===== config.mk =====
export PLATFORM = ihp-sg13g2
export DESIGN_NAME = neuron_argmax_collector
export DESIGN_NICKNAME = d
export VERILOG_FILES = /design/src/rtl/neuron_argmax_collector.sv
export SDC_FILE = /design/constraint.sdc
export NUM_CORES = 1
export LEC_CHECK = 0
export BUFFER_PORTS_ARGS = -buffer_cell sg13g2_buf_2
export CAP_MARGIN = 20
export CORE_UTILIZATION = 48
export CTS_CLUSTER_SIZE = 4
export DETAILED_ROUTE_END_ITERATION = 8
export GPL_TIMING_DRIVEN = 1
export HOLD_SLACK_MARGIN = 0.15
export PLACE_DENSITY_LB_ADDON = 0.2
export SLEW_MARGIN = 20
export SYNTH_ARGS = -nofsm -noshare
export SYNTH_HDL_FRONTEND = slang
export SYNTH_SLANG_ARGS = --single-unit
export TNS_END_PERCENT = 20

===== constraint.sdc =====
create_clock -name clk -period 3.2 [get_ports clk]
set_clock_uncertainty 0.15 [all_clocks]
set_input_delay 0.48 -clock clk [delete_from_list [all_inputs] [get_ports clk]]
set_output_delay 0.48 -clock clk [all_outputs]
set_load 0.005 [all_outputs]

===== src/rtl/neuron_argmax_collector.sv =====
// neuron_argmax_collector
//   Collects one frame of NUM_CLASSES signed Q20.20 activations over a
//   valid/ready handshake. Each word is requantized to Q10.10 (round half up,
//   saturate). The block tracks the frame maximum and presents its class
//   index and value until the consumer accepts it.
//
//   Optional build macro: NEURON_ARGMAX_RELU_EN clamps negative requantized
//   values to 0 before they are compared and output.
//
// Ports:
//   clk        rising-edge clock
//   rst_n      asynchronous active-low reset
//   in_valid   activation word available
//   in_ready   block accepts a word this cycle (registered)
//   in_data    signed Q20.20 activation, IN_W bits
//   out_valid  frame result available (registered)
//   out_ready  consumer accepts the result
//   out_class  index of the frame maximum
//   out_value  requantized maximum, Q10.10, DW bits
//   out_sat    at least one word of the frame saturated
module neuron_argmax_collector #(
  parameter int NUM_CLASSES = 10,
  parameter int IN_W        = 40,
  parameter int DW          = 20,
  parameter int FRAC_BITS   = 10,
  parameter int CLS_W       = $clog2(NUM_CLASSES)
) (
  input  logic             clk,
  input  logic             rst_n,
  input  logic             in_valid,
  output logic             in_ready,
  input  logic [IN_W-1:0]  in_data,
  output logic             out_valid,
  input  logic             out_ready,
  output logic [CLS_W-1:0] out_class,
  output logic [DW-1:0]    out_value,
  output logic             out_sat
);

  typedef enum logic {ACCUM, DONE} state_t;

  // Rounding constant and clamp limits, all at the widened IN_W+1 width.
  localparam logic signed [IN_W:0] RND =
    {{(IN_W+1-FRAC_BITS){1'b0}}, 1'b1, {(FRAC_BITS-1){1'b0}}};
  localparam logic signed [IN_W:0] QMAX =
    {{(IN_W+2-DW){1'b0}}, {(DW-1){1'b1}}};
  localparam logic signed [IN_W:0] QMIN =
    {{(IN_W+2-DW){1'b1}}, {(DW-1){1'b0}}};
  localparam logic [CLS_W-1:0] LAST = CLS_W'(NUM_CLASSES - 1);

  state_t           state;
  logic [CLS_W-1:0] idx;

  logic signed [IN_W:0]   ext;
  logic signed [IN_W:0]   sh;
  logic signed [DW-1:0]   q;
  logic                   sat_w;
  logic                   accept;

  assign accept = in_valid && in_ready;

  // Requantize the incoming word: widen by one bit so the rounding add cannot
  // overflow, shift arithmetically, then clamp to the DW-bit range.
  always_comb begin
    ext   = $signed({in_data[IN_W-1], in_data}) + RND;
    sh    = ext >>> FRAC_BITS;
    q     = sh[DW-1:0];
    sat_w = 1'b0;
    if (sh > QMAX) begin
      q     = QMAX[DW-1:0];
      sat_w = 1'b1;
    end else if (sh < QMIN) begin
      q     = QMIN[DW-1:0];
      sat_w = 1'b1;
    end
`ifdef NEURON_ARGMAX_RELU_EN
    if (q[DW-1]) q = '0;
`endif
  end

  // out_class/out_value/out_sat double as the running best/sat trackers; they
  // are only meaningful to the consumer while out_valid is high.
  always_ff @(posedge clk or negedge rst_n) begin
    if (!rst_n) begin
      state     <= ACCUM;
      idx       <= '0;
      in_ready  <= 1'b1;
      out_valid <= 1'b0;
      out_class <= '0;
      out_value <= '0;
      out_sat   <= 1'b0;
    end else begin
      case (state)
        ACCUM: begin
          if (accept) begin
            if (idx == '0) begin
              out_value <= q;
              out_class <= '0;
              out_sat   <= sat_w;
            end else begin
              if (q > $signed(out_value)) begin
                out_value <= q;
                out_class <= idx;
              end
              out_sat <= out_sat | sat_w;
            end
            if (idx == LAST) begin
              idx       <= '0;
              state     <= DONE;
              in_ready  <= 1'b0;
              out_valid <= 1'b1;
            end else begin
              idx <= idx + CLS_W'(1);
            end
          end
        end
        DONE: begin
          if (out_ready) begin
            state     <= ACCUM;
            in_ready  <= 1'b1;
            out_valid <= 1'b0;
            idx       <= '0;
            out_class <= '0;
            out_value <= '0;
            out_sat   <= 1'b0;
          end
        end
        default: begin
          state     <= ACCUM;
          in_ready  <= 1'b1;
          out_valid <= 1'b0;
          idx       <= '0;
        end
      endcase
    end
  end

endmodule


==> summary.md, run 1 <==
| Metric | Value |
|---|---|
| Status | finished clean |
| Post-CTS sizing | 0 |
| Final GP Congestion | 0.484 |
| Gate count after technology mapping | 519 |
| # Max-Cap Violations | 0 |
| Sw Share | 36.6% |
| Synthesis-to-finish area growth | 7.93% |
| Clk pin slew, worst setup/hold paths | 40 ps |
| Detail Route Antenna Nets | 0 |
| DRT iter0 DRCs | 401 |
| Synth Cell Area | 0.00645 mm2 |
| Final period utilization | 91.2% |
| Core Rows | 30 |
| Starting Density | 49.4% |
| Die Wd | 151 um |
| CP Capture Type | flop |
| Worst Hold Class | flop to flop |
| Reg-to-reg startpoint | out_value[18]$_DFFE_PN0P_ |
| Gate power share | 45.6% |
| Max_slew headroom | 86.3% |
| Filler instances | 795 |
| H-tree levels | 3 |
| Post-synthesis register bit count | 32 |
| First-pass GRT wire length | 24.3 mm |
| Post-synthesis net count | 563 |
| Final setup violation count | 0 |
| Worst Hold Slack | 151 ps |
| Area of the multi-input gates | 0.00413 mm2 |
| CTS Sinks | 32 |
| Gr usage total | 9.14% |
| Max frequency | 0.342 GHz |
| CTS root buffer | buf_4 |
| Crit path launch type | primary input |
| ANT cells | 0 |
| Critical path type | primary input to flop |
| Routed vias/inst | 6.75 |
| Worst skew pair latency | 220 ps |
| Sequential fraction of the synthesis area | 24.3% |
| Post-CTS Setup Bufs | 0 |
| I/O pins | 71 |
| Total core area | 0.0131 mm2 |
| Yosys warns | 1 |
| Grt ovf | 0 |
| Ys flop type | dfrbpq_1 |
| Pre-antenna DRT Iters | 4 |
| CP Data Required Time | 3160 ps |
| # DRC | 0 |
| Final WL | 15.1 mm |
| Largest net degree at the start of global routing | 9 |
| Area of the die | 0.0228 mm2 |
| RR Endpoint | out_value[18]$_DFFE_PN0P_ |
| Max-fanout violation count | 0 |
| Post-route cell area | 0.00696 mm2 |
| CP Max Fanout | 8 |
| Maximum vdd drop | 7270 uV |
| Share of post-route cells with drive strength above 1 | 14.7% |
| Post-Route Setup TNS | 0 ps |
| Hold path startpoint | out_class[2]$_DFFE_PN0P_ |
| Cell Int Power | 0.00137 W |
| Final Critical Period | 2920 ps |
| Fin. max-slew vios | 0 |
| Worst Tran Pin Value | 343 ps |
| # hold bufs at CTS | 0 |
| Unique masters post-synth | 35 |
| Flop-to-flop setup slack | 890 ps |
| Final Hold Vio Count | 0 |
| Seq. cell area | 0.00157 mm2 |
| DP Area | 0.00683 mm2 |
| Commonest non-fill, non-tap cell in the layout | buf_2 |
| Final Total Pwr | 0.00216 W |
| Commonest non-fill, non-tap cells in the layout | buf_2, o21ai_1, nand2_1 |
| # Taps | 0 |
| Dpl hpwl | 12.3 mm |
| Hold Path Sink | out_class[2]$_DFFE_PN0P_ |
| Via count | 4003 |
| Clk pwr share | 9.1% |
| FF-to-FF path depth | 13 |
| CTS tree | done |
| Fin nets | 639 |
| Syn avg cell area | 12.4 um2 |
| WP data arrival | 2880 ps |
| CTS Buf Count | 9 |
| Sw Pwr | 0.000791 W |
| Flop pwr share | 45.3% |
| Clock buffer depth | 2 |
| Lkg Pwr | 411 nW |
| Die height | 151 um |
| Routed WL per cell | 25.5 um |
| Initial antenna violation count | 0 |
| Worst hold path cell count | 2 |
| Vias in the first global route | 3856 |
| PwrDens | 311 mW/mm2 |
| RSZ-0062 raised after global routing | no |
| Port Buffer Count | 61 |
-- worst max path at each step --
| stage | depth (start not counted) | startpoint | slack [ps] | to |
|---|---|---|---|---|
| after floorplan | 17 | in_data[9] | 540 | out_value[17]$_DFFE_PN0P_ |
| after global placement | 15 | in_data[9] | 130 | out_value[10]$_DFFE_PN0P_ |
| after detailed placement | 14 | in_data[9] | 100 | out_value[18]$_DFFE_PN0P_ |
| after CTS | 15 | in_data[9] | 320 | out_value[10]$_DFFE_PN0P_ |
| after global routing | 15 | in_data[9] | 80 | out_value[4]$_DFFE_PN0P_ |
| final | 15 | in_data[23] | 280 | out_value[2]$_DFFE_PN0P_ |
-- metrics by stage --
stage,cells,utilization (%),setup WS (ps)
detailed placement,584,52.3,99.5
floorplan,519,-,542
finish,593,53.3,280
global placement,584,52.3,125
global route,593,53.3,76.8
CTS,593,53.3,317
-- cell families after synthesis --
group           after synthesis  synth area share, %
buf+inv                      75                 11.7
xor+xnor                     23                 5.18
flops                        32                 24.3
mux                           3                0.844
compound gates              160                 26.0
simple gates                226                 32.0
-- synthesized netlist by cell type, types with 17 or more instances --
cell type  count  area, um2
dfrbpq_1      32       1570
buf_2         18        163
nand3_1       20        181
nand4_1       18        196
nand2_1       56        406
nor2_1        34        247
buf_1         23        167
o21ai_1       61        553
a21o_1        32        406
a21oi_1       37        336
inv_1         17       92.5
and2_1        18        163
-- state kept, by name, indices dropped and copies added (netlist names) --
register,flops
out_valid,1
out_sat,1
idx,4
state,1
out_value,20
in_ready,1
out_class,4
-- power groups by stage --
| stage | registers [W] | clock network [W] | logic, W |
|---|---|---|---|
| finish | 0.000981 | 0.000196 | 0.000986 |
| global route | 0.00101 | 0.000217 | 0.00110 |
| CTS | 0.000980 | 0.000201 | 0.000981 |
| detailed placement | 0.000986 | 0 | 0.000975 |
| global placement | 0.000982 | 0 | 0.000946 |
| floorplan | 0.000904 | 0 | 0.000729 |
-- layout make-up --
type	count	area share, %
timing repair buffer	123	15.0
multi-input combinational	412	59.3
inverter	17	1.33
clock buffer	9	1.88
sequential	32	22.5
-- per-layer routing --
layer	vias to the layer above	global-route usage [%]	wire length, um
Metal5	-	0	0
Metal4	0	0.102	724
Metal3	148	13.1	6480
Metal2	1849	24.7	7910
Metal1	2006	-	-
-- critical path, stage by stage --
cell      delay, ps
buf_2            90
nand4_1         300
or2_1           210
o21ai_1         220
buf_1           210
a21oi_1         100
nor4_1          200
a221oi_1        180
o21ai_1         140
a22oi_1         100
o21ai_1         160
buf_1           120
buf_1           170
a21oi_1         100
a21o_1          120
(Power assumes the default switching activity.)
==> run 2: changes to the inputs <==
- PLACE_DENSITY: not set -> 0.8
- PLACE_DENSITY_LB_ADDON: 0.2 -> not set
==> run 2 against run 1 <==
  * Wire length decreased by 2.6%
  * Register-to-register slack lost 110 ps
  * Critical path depth shrank 1
  * Global-route usage is 0.43 points lower
  * Via count increased by 0.17%
  * Sequential share of layout area increased by 0.27 points
  * Flip-flop and latch count stayed put
  * First-iteration DRC count down 11%
  * Final area is 1.2% lower
  * Cell count down 1.9%
  * Highest routed layer unchanged
==> summary.md, run 2 (same netlist as run 1, synthesis figures left out) <==
| Metric | Value |
|---|---|
| Total core area | 0.0131 mm2 (unchanged) |
| Max_slew headroom | 87.8% (+1.5 points) |
| Commonest non-fill, non-tap cells in the layout | buf_2, o21ai_1, nand2_1 |
| Metal4 Use GR | 0.305% (+0.20 points) |
| Worst Tran Pin Value | 307 ps (-36.8 ps) |
| Post-route cell area | 0.00688 mm2 (-1.2%) |
| Final WS setup | 238 ps (-42.7 ps) |
| Lkg Pwr | 414 nW (+0.70%) |
| Detail Route Antenna Nets | 0 (unchanged) |
| Final WL | 14.7 mm (-2.6%) |
| Starting Density | 49.4% (unchanged) |
| Final period utilization | 92.6% (+1.3 points) |
| Metal2 Usage GRT | 24.0% (-0.71 points) |
| Die Wd | 151 um (unchanged) |
| # DRC | 0 (unchanged) |
| Worst Hold Class | flop to flop |
| WP data arrival | 2890 ps (about the same) |
| Maximum vdd drop | 5150 uV (-29%) |
| Largest register FFs | 20 (unchanged) |
| ANT cells | 0 (unchanged) |
| Max frequency | 0.338 GHz (-1.4%) |
| CP Capture Type | flop |
| DRT iter0 DRCs | 355 (-11%) |
| RSZ-0062 raised after global routing | no |
| PwrDens | 316 mW/mm2 (+1.7%) |
| DP Area | 0.00672 mm2 (-1.5%) |
| Clk pin slew, worst setup/hold paths | 40 ps (about the same) |
| Most crowded layer after global routing | Metal2 |
| Pre-antenna DRT Iters | 4 (unchanged) |
| Largest net degree at the start of global routing | 9 (unchanged) |
| Synthesis-to-finish area growth | 6.67% |
| Gr usage total | 8.71% (-0.43 points) |
| Initial antenna violation count | 0 (unchanged) |
| Final Hold Vio Count | 0 (unchanged) |
| Post-CTS Setup Bufs | 0 (unchanged) |
| CTS root buffer | buf_4 |
| Critical path type | primary input to flop |
| Final GP Congestion | 0.501 (+3.4%) |
| CTS Sinks | 32 (unchanged) |
| Via count | 4010 (+0.17%) |
| Worst skew pair latency | 220 ps (about the same) |
| Final Util | 52.7% (-0.62 points) |
| Final Critical Period | 2960 ps (+42.7 ps) |
| Core Rows | 30 (unchanged) |
| Port Buffer Count | 61 (unchanged) |
| Biggest register | out_value |
| CTS Buf Count | 9 (unchanged) |
| Post-Route Setup TNS | 0 ps (unchanged) |
| Final setup violation count | 0 (unchanged) |
| Clock buffer depth | 2 (unchanged) |
| Status | finished clean |
| # Taps | 0 (unchanged) |
| Routed vias/inst | 6.89 (+2.1%) |
| Routed WL per cell | 25.3 um (-0.79%) |
| # Max-Cap Violations | 0 (unchanged) |
| CTS tree | done |
| Dpl hpwl | 12.0 mm (-2.4%) |
| Max-fanout violation count | 0 (unchanged) |
| Crit path launch type | primary input |
| Commonest non-fill, non-tap cell in the layout | buf_2 |
| H-tree levels | 3 (unchanged) |
| GR Util Metal3 | 12.0% (-1.1 points) |
| Share of post-route cells with drive strength above 1 | 14.1% (-0.58 points) |
| Grt ovf | 0 (unchanged) |
| I/O pins | 71 (unchanged) |
| Post-Place Worst Slack | 34.4 ps (-65.1 ps) |
| CP Data Required Time | 3130 ps (-30 ps) |
| First-pass GRT wire length | 23.3 mm (-3.8%) |
| CP Max Fanout | 8 (unchanged) |
| Vias in the first global route | 3755 (-2.6%) |
| Fin. max-slew vios | 0 (unchanged) |
| Largest regs | out_value x20, idx x4, out_class x4 |
| Die height | 151 um (unchanged) |
| Fin nets | 628 (-1.7%) |
| Area of the die | 0.0228 mm2 (unchanged) |
-- run 2: cell types whose count changed in the layout (fill, tap and decap cells not counted) --
cell	delta
nor3_1	-1
nor3_2	+1
buf_8	+1
dlygate4sd3_1	+1
buf_4	-4
buf_1	-6
buf_2	-3
-- run 2: repair_timing --
| action | 4_1_cts | 5_1_grt |
|---|---|---|
| gates resized for setup | 0 | 1 |
| hold buffers | 1 | 0 |
| endpoints found under the setup margin | 0 | 16 |
| hold endpoints to repair | 1 | 0 |
-- run 2: per-stage QoR --
step                      hold slack (ps)  instances  power, W
after global routing                  172        582   0.00232
after CTS                             152        582   0.00217
after global placement                124        572   0.00191
after detailed placement              126        572   0.00197
final                                 147        582   0.00217
after floorplan                       120        519   0.00163
-- run 2: layer usage --
layer	routed length (um)	vias up
Metal1	-	1988
Metal2	7800	1822
Metal3	5920	200
Metal4	996	0
Metal5	0	-
-- run 2: cell type report --
class / count / area (um2)
fill: 796 / 6190
multi-input combinational: 412 / 4130
inverter: 17 / 92.5
clock buffer: 9 / 131
timing repair buffer: 112 / 954
sequential: 32 / 1570
-- run 2: path summary, 6_finish.rpt --
path / depth (start not counted) / from / end / slack [ps]
worst max-delay path: 14 / in_data[9] / out_value[13]$_DFFE_PN0P_ / 240
worst min-delay path: 2 / out_class[3]$_DFFE_PN0P_ / out_class[3]$_DFFE_PN0P_ / 150
worst max register to register: 12 / out_value[18]$_DFFE_PN0P_ / out_value[13]$_DFFE_PN0P_ / 780
worst min register to register: 2 / out_class[3]$_DFFE_PN0P_ / out_class[3]$_DFFE_PN0P_ / 150
max in group asynchronous: 3 / rst_n / out_value[4]$_DFFE_PN0P_ / 2050
min in group asynchronous: 1 / rst_n / out_class[1]$_DFFE_PN0P_ / 310
-- run 2: critical path, stage by stage --
cell and delay (ps):
buf_2 90, and4_1 210, and4_1 260, buf_1 170
nand4_1 160, nand3_1 80, nand4_1 150, a221oi_1 190
nand4_1 250, nor4_2 320, nor3_2 160, buf_1 170
a21o_1 150, o21ai_1 50
-- run 2: report_power, final --
part           internal [W]  total [W]  switching (W)
clock              0.000103   0.000193      0.0000898
sequential         0.000816   0.000984       0.000168
combinational      0.000454   0.000995       0.000541
